File: src/rtl/sw_column_feeder_if.sv
// sw_column_feeder_if: memory read port and column side-input stream.
// master = feeder (drives reads, column beats), slave = memory/shift chain.
interface sw_column_feeder_if #(
  parameter int AW = 16
);
  logic          mem_rd_o;
  logic [AW-1:0] mem_addr_o;
  logic [31:0]   mem_data_i;
  logic [31:0]   col_word_o;
  logic          col_valid_o;
  logic          col_ready_i;
  logic          row_first_o;
  logic          row_last_o;
  logic          win_last_o;

  modport master (
    output mem_rd_o,
    output mem_addr_o,
    input  mem_data_i,
    output col_word_o,
    output col_valid_o,
    input  col_ready_i,
    output row_first_o,
    output row_last_o,
    output win_last_o
  );

  modport slave (
    input  mem_rd_o,
    input  mem_addr_o,
    output mem_data_i,
    input  col_word_o,
    input  col_valid_o,
    output col_ready_i,
    input  row_first_o,
    input  row_last_o,
    input  win_last_o
  );
endinterface

File: src/rtl/sw_column_feeder.sv
// sw_column_feeder: walks a ROWS x COLS window of 32-bit words and streams
// them to the search-window shift chain with row/window markers.
// Ports: clk_i, rst_i (sync, active-high), start_i, abort_i,
//   base_addr_i, stride_i (latched on start), busy_o, done_o,
//   bus (master): mem read port + column valid/ready stream.
module sw_column_feeder #(
  parameter int ROWS = 16,
  parameter int COLS = 8,
  parameter int AW   = 16
) (
  input  logic          clk_i,
  input  logic          rst_i,
  input  logic          start_i,
  input  logic          abort_i,
  input  logic [AW-1:0] base_addr_i,
  input  logic [AW-1:0] stride_i,
  output logic          busy_o,
  output logic          done_o,
  sw_column_feeder_if.master bus
);

  localparam int RW = (ROWS > 1) ? $clog2(ROWS) : 1;
  localparam int CW = (COLS > 1) ? $clog2(COLS) : 1;

  typedef enum logic [1:0] {
    S_IDLE,
    S_RUN,
    S_DRAIN,
    S_DONE
  } state_t;

  state_t        state_q;
  logic [AW-1:0] row_base_q;
  logic [AW-1:0] stride_q;
  logic [RW-1:0] row_q;
  logic [CW-1:0] col_q;
  logic          busy_q;
  logic          done_q;

  // Read in flight and the tags it will carry into the buffer.
  logic          rd_q;
  logic [2:0]    tag_q;

  // Two-entry buffer: head drives the outputs, tail backs it up.
  // Tag bits: [2] row first, [1] row last, [0] window last.
  logic [1:0]    cnt_q;
  logic [31:0]   hd_w_q;
  logic [2:0]    hd_t_q;
  logic [31:0]   tl_w_q;
  logic [2:0]    tl_t_q;

  logic          valid;
  logic          pop;
  logic          rd;
  logic          last_col;
  logic          last_row;
  logic [2:0]    occ;
  logic [2:0]    need;
  logic [2:0]    tag_new;

  assign valid    = (cnt_q != 2'd0);
  assign pop      = valid && bus.col_ready_i;
  assign last_col = (col_q == CW'(COLS - 1));
  assign last_row = (row_q == RW'(ROWS - 1));
  assign occ      = {1'b0, cnt_q} + {2'b00, rd_q};
  // Space left after this cycle's pop must cover a new read.
  assign need     = occ - {2'b00, pop};
  assign rd       = (state_q == S_RUN) && (need < 3'd2);
  assign tag_new  = {(col_q == '0), last_col, last_col && last_row};

  assign bus.mem_rd_o    = rd;
  assign bus.mem_addr_o  = rd ? (row_base_q + AW'(col_q)) : '0;
  assign bus.col_valid_o = valid;
  assign bus.col_word_o  = hd_w_q;
  assign bus.row_first_o = valid && hd_t_q[2];
  assign bus.row_last_o  = valid && hd_t_q[1];
  assign bus.win_last_o  = valid && hd_t_q[0];
  assign busy_o          = busy_q;
  assign done_o          = done_q;

  always_ff @(posedge clk_i) begin
    if (rst_i) begin
      state_q    <= S_IDLE;
      row_base_q <= '0;
      stride_q   <= '0;
      row_q      <= '0;
      col_q      <= '0;
      busy_q     <= 1'b0;
      done_q     <= 1'b0;
      rd_q       <= 1'b0;
      tag_q      <= '0;
      cnt_q      <= '0;
      hd_w_q     <= '0;
      hd_t_q     <= '0;
      tl_w_q     <= '0;
      tl_t_q     <= '0;
    end else begin
      done_q <= 1'b0;
      rd_q   <= rd;
      tag_q  <= tag_new;

      case (state_q)
        S_IDLE: begin
          if (start_i) begin
            state_q    <= S_RUN;
            row_base_q <= base_addr_i;
            stride_q   <= stride_i;
            row_q      <= '0;
            col_q      <= '0;
            busy_q     <= 1'b1;
          end
        end
        S_RUN: begin
          if (rd) begin
            if (last_col) begin
              col_q      <= '0;
              row_q      <= row_q + RW'(1);
              row_base_q <= row_base_q + stride_q;
              if (last_row) begin
                state_q <= S_DRAIN;
              end
            end else begin
              col_q <= col_q + CW'(1);
            end
          end
        end
        S_DRAIN: begin
          if (pop && hd_t_q[0]) begin
            state_q <= S_DONE;
            busy_q  <= 1'b0;
            done_q  <= 1'b1;
          end
        end
        default: begin
          state_q <= S_IDLE;
        end
      endcase

      // Credit rule guarantees no push while the buffer is full.
      case ({rd_q, pop})
        2'b10: begin
          if (cnt_q == 2'd0) begin
            hd_w_q <= bus.mem_data_i;
            hd_t_q <= tag_q;
          end else begin
            tl_w_q <= bus.mem_data_i;
            tl_t_q <= tag_q;
          end
          cnt_q <= cnt_q + 2'd1;
        end
        2'b01: begin
          hd_w_q <= tl_w_q;
          hd_t_q <= tl_t_q;
          cnt_q  <= cnt_q - 2'd1;
        end
        2'b11: begin
          if (cnt_q == 2'd1) begin
            hd_w_q <= bus.mem_data_i;
            hd_t_q <= tag_q;
          end else begin
            hd_w_q <= tl_w_q;
            hd_t_q <= tl_t_q;
            tl_w_q <= bus.mem_data_i;
            tl_t_q <= tag_q;
          end
        end
        default: ;
      endcase

      // Abort drops buffered words and the pending return.
      if (abort_i && (state_q != S_IDLE)) begin
        state_q <= S_IDLE;
        busy_q  <= 1'b0;
        done_q  <= 1'b0;
        rd_q    <= 1'b0;
        cnt_q   <= '0;
      end
    end
  end

endmodule

File: src/flat_wrapper.sv
// flat-port wrapper written by rule: the top's interface ports become plain ports
module sw_column_feeder_flat 
#(
  parameter int ROWS = 16,
  parameter int COLS = 8,
  parameter int AW   = 16
)
  (clk_i, rst_i, start_i, abort_i, base_addr_i, stride_i, busy_o, done_o, bus_mem_rd_o, bus_mem_addr_o, bus_mem_data_i, bus_col_word_o, bus_col_valid_o, bus_col_ready_i, bus_row_first_o, bus_row_last_o, bus_win_last_o);
  sw_column_feeder_if #(.AW(AW)) bus_i ();
  input  logic clk_i;
  input  logic rst_i;
  input  logic start_i;
  input  logic abort_i;
  input  logic [AW-1:0] base_addr_i;
  input  logic [AW-1:0] stride_i;
  output logic busy_o;
  output logic done_o;
  output wire logic [$bits(bus_i.mem_rd_o)-1:0] bus_mem_rd_o;
  output wire logic [$bits(bus_i.mem_addr_o)-1:0] bus_mem_addr_o;
  input wire logic [$bits(bus_i.mem_data_i)-1:0] bus_mem_data_i;
  output wire logic [$bits(bus_i.col_word_o)-1:0] bus_col_word_o;
  output wire logic [$bits(bus_i.col_valid_o)-1:0] bus_col_valid_o;
  input wire logic [$bits(bus_i.col_ready_i)-1:0] bus_col_ready_i;
  output wire logic [$bits(bus_i.row_first_o)-1:0] bus_row_first_o;
  output wire logic [$bits(bus_i.row_last_o)-1:0] bus_row_last_o;
  output wire logic [$bits(bus_i.win_last_o)-1:0] bus_win_last_o;
  assign bus_mem_rd_o = bus_i.mem_rd_o;
  assign bus_mem_addr_o = bus_i.mem_addr_o;
  assign bus_i.mem_data_i = bus_mem_data_i;
  assign bus_col_word_o = bus_i.col_word_o;
  assign bus_col_valid_o = bus_i.col_valid_o;
  assign bus_i.col_ready_i = bus_col_ready_i;
  assign bus_row_first_o = bus_i.row_first_o;
  assign bus_row_last_o = bus_i.row_last_o;
  assign bus_win_last_o = bus_i.win_last_o;
  sw_column_feeder #(.ROWS(ROWS), .COLS(COLS), .AW(AW)) u_core (.clk_i(clk_i), .rst_i(rst_i), .start_i(start_i), .abort_i(abort_i), .base_addr_i(base_addr_i), .stride_i(stride_i), .busy_o(busy_o), .done_o(done_o), .bus(bus_i));
endmodule
File: config.mk
export PLATFORM = ihp-sg13g2
export DESIGN_NAME = sw_column_feeder_flat
export DESIGN_NICKNAME = d
export VERILOG_FILES = /design/src/rtl/sw_column_feeder_if.sv /design/src/rtl/sw_column_feeder.sv /design/src/flat_wrapper.sv
export SDC_FILE = /design/constraint.sdc
export NUM_CORES = 1
export LEC_CHECK = 0
export BUFFER_PORTS_ARGS = -buffer_cell sg13g2_buf_2
export CORE_MARGIN = 25
export CORE_UTILIZATION = 60
export CTS_BUF_LIST = sg13g2_buf_4
export CTS_CLUSTER_SIZE = 4
export DETAILED_ROUTE_END_ITERATION = 6
export GPL_ROUTABILITY_DRIVEN = 1
export GPL_TIMING_DRIVEN = 0
export PLACE_DENSITY = 0.93
export SLEW_MARGIN = 20
export SYNTH_ARGS = -nofsm -noshare
export SYNTH_HDL_FRONTEND = slang
export SYNTH_SLANG_ARGS = --single-unit
File: constraint.sdc
create_clock -name clk_i -period 3.7 [get_ports clk_i]
set_input_delay 0.74 -clock clk_i [delete_from_list [all_inputs] [get_ports clk_i]]
set_output_delay 0.74 -clock clk_i [all_outputs]
set_load 0.05 [all_outputs]
### Yosys cells after proc, flatten, opt, wreduce, memory -nomap -nowiden

Cells that the tools add are included.

| cells by class | value |
|---|---|
| add/subtract/negate cells | 8 |
| $lt $le $gt $ge | 1 |
| equal/unequal tests | 16 |
| multiplexer cells | 36 |
| bitwise logic cells | 1 |
| reduce and logical (&&, ||, !) cells | 27 |

Operators with widths:

| kind | number |
|---|---|
| 32-bit 2-to-1 mux | 4 |
| 32-bit one-hot mux with 3 select lines | 1 |
| 16-bit 2-to-1 mux | 4 |
| 32-bit one-hot mux with 2 select lines | 1 |
| 16-bit one-hot mux with 2 select lines | 1 |
| 3-bit 2-to-1 mux | 7 |
| 16-bit adder | 1 |
| 16-bit by 3-bit adder with 16-bit output | 1 |
| 4-bit 2-to-1 mux | 3 |
| 3-bit one-hot mux with 2 select lines | 2 |
| 2-bit nonzero test | 6 |
| 2-bit 2-to-1 mux | 5 |
| 2-bit by 1-bit != test with 1-bit output (second input constant) | 5 |
| 3-bit one-hot mux with 3 select lines | 1 |
| 3-bit AND reduction | 3 |
| 1-bit logical AND | 8 |
| 4-bit one-hot mux with 2 select lines | 1 |
| 2-bit by 1-bit equality test with 1-bit output (second input constant) | 3 |
| 2-bit equality test (second input constant) | 3 |
| 2-bit != test (second input constant) | 3 |
| 2-bit one-hot mux with 3 select lines | 1 |
| 5-bit AND reduction | 1 |
| 4-bit by 1-bit adder with 4-bit output (second input constant) | 1 |
| 4-bit equality test (second input constant) | 1 |
| other kinds (18) | 22 |

| storage, ports and cells | value |
|---|---|
| register bits | 119 |
| input bits | 69 |
| output and inout bits | 55 |

### Logic depth before layout (Yosys ltp)

Gate-level depths: netlist of the first run.

| logic depth | value |
|---|---|
| depth in word-level cells | 7 |
| mapped depth | 12 |

### Least setup slack after synthesis of the first run

No wires, ideal clock.

| timing path | value |
|---|---|
| path type | register -> output |
| from | reg u_core.row_base_q[0] |
| to | out bus_mem_addr_o[15] |
| arrival | 1.908 ns |
| slack | 1.052 ns |
| cell stages (with the launch flop) | 13 |
| path buffers | 2 |
| cell sequence | dfrbpq_1 buf_16 a21o_1 a21oi_2 o21ai_1 and4_1 buf_2 nand4_1 nor2_2 and4_2 nand3_1 xor2_1 nor2_1 |

| on the way | value |
|---|---|
| word-level cells in the longest chain between the ends | 2 |

Ends and longest elaborated chain:

| element | RTL line | text |
|---|---|---|
| start, declared | sw_column_feeder.sv:33 | `logic [AW-1:0] row_base_q;` |
| start signal, assigned | sw_column_feeder.sv:106 | `row_base_q <= base_addr_i;` |
| start signal, assigned | sw_column_feeder.sv:118 | `row_base_q <= row_base_q + stride_q;` |
| 16-bit by 3-bit adder with 16-bit output | sw_column_feeder.sv:72 | `assign bus.mem_addr_o = rd ? (row_base_q + AW'(col_q)) : '0;` |
| 16-bit 2-to-1 mux | sw_column_feeder.sv:72 |  |
| end, declared | flat_wrapper.sv:19 | `output wire logic [$bits(bus_i.mem_addr_o)-1:0] bus_mem_addr_o;` |

Every way passes these cells.

### Final worst setup path of the first run

| timing path | value |
|---|---|
| from | reg u_core.col_q[0] |
| to | out bus_mem_addr_o[15] |

| on the way | value |
|---|---|
| word-level cells in the longest chain between the ends | 2 |

Ends and longest elaborated chain:

| element | RTL line | text |
|---|---|---|
| start, declared | sw_column_feeder.sv:36 | `logic [CW-1:0] col_q;` |
| start signal, assigned | sw_column_feeder.sv:123 | `col_q <= col_q + CW'(1);` |
| 16-bit by 3-bit adder with 16-bit output | sw_column_feeder.sv:72 |  |
| 16-bit 2-to-1 mux | sw_column_feeder.sv:72 |  |

Every way passes these cells.

==> results.cfg, run 1 <==
[critical_path]
crit_path_frequent_cell = buf_2
worst-path-buf-inv = 4
cp_cell_sequence = buf_8 -> buf_1 -> a21o_1 -> a21oi_2 -> o21ai_1 -> and4_1 -> buf_2 -> nand4_1 -> nor2_2 -> and4_2 -> nand3_1 -> xor2_1 -> nor2_1 -> buf_2
crit_slowest_cell = and4_2
criticalPathCategory = reg2out
end_kind = primary output
path_delay_family = simple AND/OR/NAND/NOR gates
r2r_slack_ns = 1.51
slowest_delay_ns = 0.24
ff2ff_path_depth = 12
cp.arrival_ns = 2.71
start_kind = register
cp.depth = 14
critPathRequiredTime_ns = 2.96
cp_max_fo = 8

[clocking]
postCtsSetupRepairBufs = 0
cts.clk_slew.worst_paths_ns = 0.03
root_buffer = buf_4
cts_made_buffers = 49
cts_sinks = 119
cts_tree = done
clockBufferDepth = 3
htree_levels = 5
ctsResizeCount = 0
insertion_delay_ns = 0.38
ctsHoldBuffers = 0

[synth]
synth.top_cell.area_share_pct = 46.3
seq_area_frac_synth_pct = 46.3
postSynthCellCount = 840
ys_top_cells_by_count = nor2_1 (136), nand2_1 (126), dfrbpq_1 (119), a21oi_1 (72), buf_1 (67)
synth_cell_types = 35
avgSynthCellArea_um2 = 15.0
synth.most_common_cell = nor2_1
ys.flop_type = dfrbpq_1
ys_ff_latch = 119
yosysTopAreaCell = dfrbpq_1
synth.cell_area_um2 = 12600
ys_warn_count = 1
ys_top_cells_by_area = dfrbpq_1 (46%), nor2_1 (7.8%), nand2_1 (7.3%), mux2_1 (5.6%), a21oi_1 (5.2%)

[detailed_routing]
antenna_left = 0
first_pass_iters = 5
drc = 0
viasPerCell = 5.96
dr.first_iter.drc_count = 598
drt-total-wl_um = 31400
wl_per_cell_um = 26.4
num_vias = 7074

[sta]
fin_tns_setup_ns = 0
rsz0062_at_grt = false
worst_slew_pin_slew_ns = 0.315
hold_viol_final = 0
fin_crit_ns = 3.45
fmax_mhz = 290
slew_violations = 0
max_slew_margin_pct = 87.4
setup_ws_ns = 0.252
setup_viol = 0
clock_skew_ns = 0.0106
fin_crit_sh_pct = 93.2
drv_fanout = 1

[run_status]
violations = fanout limit
status = complete, but fails checks

[floorplan]
initial_utilization_pct = 62.5
rows = 37
die_area_um2 = 38000
core_area_um2 = 20100
ios = 124
chipWidth_um = 195
fp.dieH_um = 195
taps = 0

[place]
portBuffers = 123
hpwlAfterDp_um = 23800
gp_congestion = 0.520
pre_cts_slack_ns = 0.676

[power_and_ir_drop]
cellPowerDensity_nw_per_um2 = 207
worst_ir_drop_vdd_mv = 4.06
p_leak_nw = 371

[final_layout]
fin_nets = 1249
final.fill_count = 863
fin_util_pct = 77.8
drive_above_1_share_pct = 15.8
area_growth_pct = 24.5
diodes = 0

[global_route]
first_global_vias = 6903
antenna_found_initial = 0
overflow = 0
grt_max_degree = 17
grt_pass1_wl_um = 48600
grtUsageTotal_pct = 10.9

[job]
maxCapViolations = 0

[min_path]
min_path_cells = 2
holdCritPathClass = reg2reg
-- worst reg2reg max path, stage by stage (launching register included) --
cell and delay [ns]:
dfrbpq_1 0.22, buf_16 0.09, buf_1 0.14, and3_2 0.20, a221oi_1 0.06, o21ai_1 0.21
nand3_1 0.21, a21oi_2 0.19, nor4_1 0.09, or3_1 0.22, xnor2_1 0.14, a21o_1 0.14
a221oi_1 0.14
-- layout make-up --
class	count	area, µm²	area share [%]
Inverter	18	98.0	0.625
Buffer	75	644	4.11
Clock buffer	49	711	4.54
Multi-Input combinational cell	627	6010	38.3
Clock inverter	9	49.0	0.313
Sequential cell	119	5830	37.2
Tie cell	119	864	5.51
Timing Repair Buffer	171	1460	9.35
-- per-stage QoR --
step	hold WS (ns)	area, µm²	instances	total power (W)
finish	0.298	15700	1187	0.00325
global route	0.320	15700	1187	0.00336
CTS	0.299	15700	1187	0.00324
detailed placement	0.288	14900	1129	0.00239
global placement	0.285	14600	1081	0.00235
floorplan	0.273	13400	958	0.00222
-- state kept, by name (all words and copies together), names as in the netlist --
name,flops
u_core.cnt_q,2
u_core.col_q,3
u_core.tl_t_q,3
u_core.tag_q,3
u_core.state_q,2
u_core.row_base_q,16
u_core.busy_o,1
u_core.tl_w_q,32
u_core.hd_t_q,3
u_core.row_q,4
u_core.stride_q,16
u_core.bus.col_word_o,32
u_core.rd_q,1
u_core.done_o,1
-- routing by layer --
metal   share of wire (%)  routed length, µm  up-vias  track usage (%)
Metal1                  -                  -     3488                -
Metal2                 51              16200     3223             29.3
Metal3                 41              12900      361             15.8
Metal4                7.3               2280        2            0.183
Metal5              0.054                 17        -                0
-- cell usage in the layout, fill, tap and decap left out, types with 10 or more instances in the layout --
master    instances
and2_1           12
dfrbpq_1        119
o21ai_1          36
buf_2           126
xnor2_1          26
buf_1           115
nor3_1           54
nand3_1          20
inv_1            27
a221oi_1         10
a21oi_1          72
tiehi           119
buf_4            50
nor2b_1          10
nor2_1          136
a22oi_1          14
a21o_1           17
mux2_1           39
nand2_1         126
-- power by group --
group          total [W]  internal [W]  switching [W]
clock network   0.000867      0.000489       0.000377
logic           0.000507      0.000178       0.000329
registers        0.00187       0.00184      0.0000313
total            0.00325       0.00251       0.000738
-- cell families after synthesis --
kind of cell / Yosys count / synth area share (%)
simple gates: 402 / 26.0
mux: 39 / 5.62
buf+inv: 93 / 5.90
compound gates: 153 / 12.3
other cells: 1 / 0.0577
xor+xnor: 33 / 3.81
flops: 119 / 46.3
-- final timing paths --
kind / start / to
worst min register to register: u_core.tag_q[2] / u_core.tl_t_q[2]
worst max-delay path: u_core.col_q[0] / bus_mem_addr_o[15]
worst max register to register: u_core.row_base_q[0] / u_core.row_base_q[14]
worst min-delay path: u_core.tag_q[2] / u_core.tl_t_q[2]
Note: power is estimated with default switching activity, not from simulation.
==> inputs of run 2 (changes only) <==
Settings changed: PLACE_DENSITY 0.93 to 0.95.
==> results.cfg, run 2 (same netlist as run 1, synthesis figures left out) <==
[critical_path]
r2r_start = u_core.row_base_q[0]
reg2reg_to = u_core.row_base_q[14]
cp-endpoint = bus_mem_addr_o[15]
cp_max_fo = 8
worst-path-buf-inv = 4
path_delay_family = simple AND/OR/NAND/NOR gates
cp_cell_sequence = buf_8 -> buf_1 -> a21o_1 -> a21oi_2 -> o21ai_1 -> and4_1 -> buf_2 -> nand4_1 -> nor2_2 -> and4_2 -> nand3_1 -> xor2_1 -> nor2_1 -> buf_2
r2r_slack_ns = 1.52
crit_slowest_cell = and4_2
cp.arrival_ns = 2.68
end_kind = primary output
ff2ff_path_depth = 12
crit_path_frequent_cell = buf_2
cp.depth = 14
start_kind = register
critPathRequiredTime_ns = 2.96
criticalPathCategory = reg2out
startpoint = u_core.col_q[0]
slowest_delay_ns = 0.24

[detailed_routing]
wl_metal3_um = 12800
num_vias = 7076
drt-total-wl_um = 31300
antenna_left = 0
wl_per_cell_um = 26.3
wl_metal2_um = 16200
dr_wl_metal4_um = 2230
dr.first_iter.drc_count = 581
first_pass_iters = 5
maxUsedRoutingLayer = Metal4
viasPerCell = 5.96
drc = 0

[sta]
hold_viol_final = 0
fin_tns_setup_ns = 0
rsz0062_at_grt = false
clock_skew_ns = 0.0141
drv_fanout = 1
fin_crit_sh_pct = 92.5
worst_slew_pin_slew_ns = 0.332
fmax_mhz = 292
setup_viol = 0
slew_violations = 0
max_slew_margin_pct = 86.7
fin_crit_ns = 3.42

[floorplan]
chipWidth_um = 195
die_area_um2 = 38000
taps = 0
fp.dieH_um = 195
rows = 37
initial_utilization_pct = 62.5
core_area_um2 = 20100
ios = 124

[final_layout]
fin_nets = 1249
mostFrequentLayoutCell = nor2_1
drive_above_1_share_pct = 15.8
area_growth_pct = 24.5
mostFrequentLayoutCells = nor2_1 (136), buf_2 (126), nand2_1 (126)
diodes = 0

[clocking]
htree_levels = 5
root_buffer = buf_4
cts_tree = done
ctsHoldBuffers = 0
postCtsSetupRepairBufs = 0
cts_made_buffers = 49
ctsResizeCount = 0
clockBufferDepth = 3
cts.clk_slew.worst_paths_ns = 0.04
insertion_delay_ns = 0.38
cts_sinks = 119

[place]
gp_congestion = 0.527
hpwlAfterDp_um = 23000
portBuffers = 123

[global_route]
first_global_vias = 6685
overflow = 0
grtUsageTotal_pct = 10.8
grt_max_degree = 17
antenna_found_initial = 0
grt_pass1_wl_um = 47700

[power_and_ir_drop]
worst_ir_drop_vdd_mv = 3.18
finalPower_w = 0.00325
cellPowerDensity_nw_per_um2 = 208
p_leak_nw = 369

[min_path]
holdCritPathClass = reg2reg
min_path_cells = 2

[run_status]
violations = fanout limit
status = complete, but fails checks

[job]
maxCapViolations = 0
[run 2: cell type report]
cell class,instances,area (µm²)
multi-input cells,627,6010
flip-flops and latches,119,5830
inverters,18,98.0
clock buffers,49,711
plain buffers,75,644
repair buffers,171,1460
clock inverters,9,49.0
tie cells,119,864
fillers,857,4470
[run 2: worst min-delay path by stage]
stage / startpoint / endpoint
finish: u_core.tl_w_q[15] / u_core.tl_w_q[15]
global route: u_core.tl_w_q[12] / u_core.tl_w_q[12]
detailed placement: u_core.tl_w_q[18] / u_core.tl_w_q[18]
floorplan: u_core.tag_q[0] / u_core.tl_t_q[0]
global placement: u_core.tl_t_q[1] / u_core.tl_t_q[1]
CTS: u_core.tl_w_q[24] / u_core.tl_w_q[24]
[run 2: tightest hold or removal path, stage by stage (launching register included)]
cell and delay, ns:
dfrbpq_1 0.18, nand2_1 0.03, a21oi_1 0.05
[run 2: report_power, final]
group	switching [W]	internal [W]
clock network	0.000380	0.000489
logic	0.000332	0.000178
registers	0.0000313	0.00184
total	0.000743	0.00251
[run 2: routing by layer]
metal	track usage, %	vias up
Metal5	0	-
Metal4	0.229	0
Metal3	15.5	357
Metal2	29.0	3218
Metal1	-	3501
[run 2: metrics by stage]
| step | util (%) | hold slack [ns] | instances | area, µm² | setup WS, ns |
|---|---|---|---|---|---|
| 6_report | 77.8 | 0.303 | 1187 | 15700 | 0.276 |
| 5_1_grt | 77.8 | 0.310 | 1187 | 15700 | 0.0512 |
| 4_1_cts | 77.8 | 0.300 | 1187 | 15700 | 0.257 |
| 3_5_place_dp | 74.0 | 0.290 | 1129 | 14900 | 0.668 |
| 3_3_place_gp | 72.3 | 0.286 | 1081 | 14600 | 0.870 |
| 2_1_floorplan | - | 0.273 | 958 | 13400 | 1.05 |
==> inputs of run 3 (changes only) <==
Settings changed: CTS_BUF_LIST sg13g2_buf_4 to sg13g2_buf_4 sg13g2_buf_8.
==> results.cfg, run 3 (same netlist as run 1, synthesis figures left out) <==
[final_layout]
mostFrequentLayoutCells = nor2_1 (136), buf_2 (126), nand2_1 (126)
mostFrequentLayoutCell = nor2_1
fin_nets = 1249
area_growth_pct = 28.0
diodes = 0
drive_above_1_share_pct = 15.8
final.fill_count = 806

[detailed_routing]
viasPerCell = 5.94
wl_per_cell_um = 26.6
drt-total-wl_um = 31600
first_pass_iters = 5
drc = 0
num_vias = 7051
dr.first_iter.drc_count = 644
antenna_left = 0

[sta]
worst_slew_pin_slew_ns = 0.297
setup_viol = 0
max_slew_margin_pct = 88.2
fin_tns_setup_ns = 0
fmax_mhz = 299
setup_ws_ns = 0.355
whs_ns = 0.299
fin_crit_sh_pct = 90.4
rsz0062_at_grt = false
hold_viol_final = 0
slew_violations = 0
fin_crit_ns = 3.35
drv_fanout = 1
clock_skew_ns = 0.00903

[floorplan]
taps = 0
die_area_um2 = 38000
initial_utilization_pct = 62.5
fp.dieH_um = 195
chipWidth_um = 195
ios = 124
rows = 37
core_area_um2 = 20100

[critical_path]
cp_cell_sequence = buf_8 -> buf_1 -> a21o_1 -> a21oi_2 -> o21ai_1 -> and4_1 -> buf_2 -> nand4_1 -> nor2_2 -> and4_2 -> nand3_1 -> xor2_1 -> nor2_1 -> buf_2
critPathRequiredTime_ns = 2.96
start_kind = register
end_kind = primary output
cp_max_fo = 8
crit_slowest_cell = and4_2
slowest_delay_ns = 0.24
crit_path_frequent_cell = buf_2
cp.arrival_ns = 2.61
criticalPathCategory = reg2out

[global_route]
overflow = 0
grt_pass1_wl_um = 49000
grtUsageTotal_pct = 11.1
grt_max_degree = 17
first_global_vias = 6896
antenna_found_initial = 0

[power_and_ir_drop]
p_comb_share_pct = 13.3
worst_ir_drop_vdd_mv = 3.19
cellPowerDensity_nw_per_um2 = 238
clkPwrFrac_pct = 37.7
p_leak_nw = 364
p_int_w = 0.00300
switching_share_pct = 21.8
p_seq_share_pct = 49.0
p_sw_w = 0.000835
finalPower_w = 0.00383

[clocking]
postCtsSetupRepairBufs = 0
cts.clk_slew.worst_paths_ns = 0.02
cts_made_buffers = 49
cts_tree = done
htree_levels = 5
clockBufferDepth = 3
ctsResizeCount = 0
root_buffer = buf_8
cts_sinks = 119
insertion_delay_ns = 0.30
ctsHoldBuffers = 0

[place]
pre_cts_slack_ns = 0.668
hpwlAfterDp_um = 23000
gp_congestion = 0.527
portBuffers = 123

[min_path]
holdCritPathClass = reg2reg

[run_status]
status = complete, but fails checks
violations = fanout limit

[job]
maxCapViolations = 0
[run 3: changes by cell type in the layout (fill, tap and decap cells not counted)]
| cell | previous run | this run |
|---|---|---|
| buf_4 | 50 | 1 |
| buf_8 | 3 | 52 |
[run 3: final cells by class]
cell class	instances	area (µm²)	area share [%]
buffer	75	644	4.00
clock buffer	49	1160	7.17
clock inverter	9	49.0	0.304
inverter	18	98.0	0.608
multi-input combinational	627	6010	37.3
sequential	119	5830	36.2
tie	119	864	5.36
timing repair buffer	171	1460	9.09
[run 3: path summary, 6_finish.rpt]
check                  startpoint               endpoint  slack, ns  cells past startpoint
max reg2reg  u_core.row_base_q[0]  u_core.row_base_q[14]       1.51                     12
max               u_core.col_q[0]     bus_mem_addr_o[15]       0.35                     14
min             u_core.tl_w_q[24]      u_core.tl_w_q[24]       0.30                      2
min reg2reg     u_core.tl_w_q[24]      u_core.tl_w_q[24]       0.30                      2
[run 3: power groups by stage]
stage	logic, W	clock network (W)	registers [W]
2_1_floorplan	0.000264	0	0.00195
3_3_place_gp	0.000460	0	0.00189
3_5_place_dp	0.000492	0	0.00189
4_1_cts	0.000501	0.00145	0.00188
5_1_grt	0.000551	0.00152	0.00188
6_report	0.000509	0.00145	0.00188
[run 3: layer usage]
layer   wire [µm]  up-vias  track usage, %
Metal5         23        -               0
Metal3      12900      351            16.0
Metal4       2280        4           0.492
Metal1          -     3499               -
Metal2      16400     3197            29.4
[run 3: metrics by stage]
| stage | cell area, µm² | instances | utilization, % |
|---|---|---|---|
| 2_1_floorplan | 13400 | 958 | - |
| 3_3_place_gp | 14600 | 1081 | 72.3 |
| 3_5_place_dp | 14900 | 1129 | 74.0 |
| 4_1_cts | 16100 | 1187 | 80.0 |
| 5_1_grt | 16100 | 1187 | 80.0 |
| 6_report | 16100 | 1187 | 80.0 |
[run 3: critical path, delay by kind of cell, from the launching register on]
| family | cells | cell delay (ns) |
|---|---|---|
| AO/OA/AOI/OAI | 3 | 0.46 |
| XOR/XNOR | 1 | 0.11 |
| buffers and inverters | 4 | 0.52 |
| flip-flops | 1 | 0.19 |
| AND/OR/NAND/NOR | 6 | 1.03 |
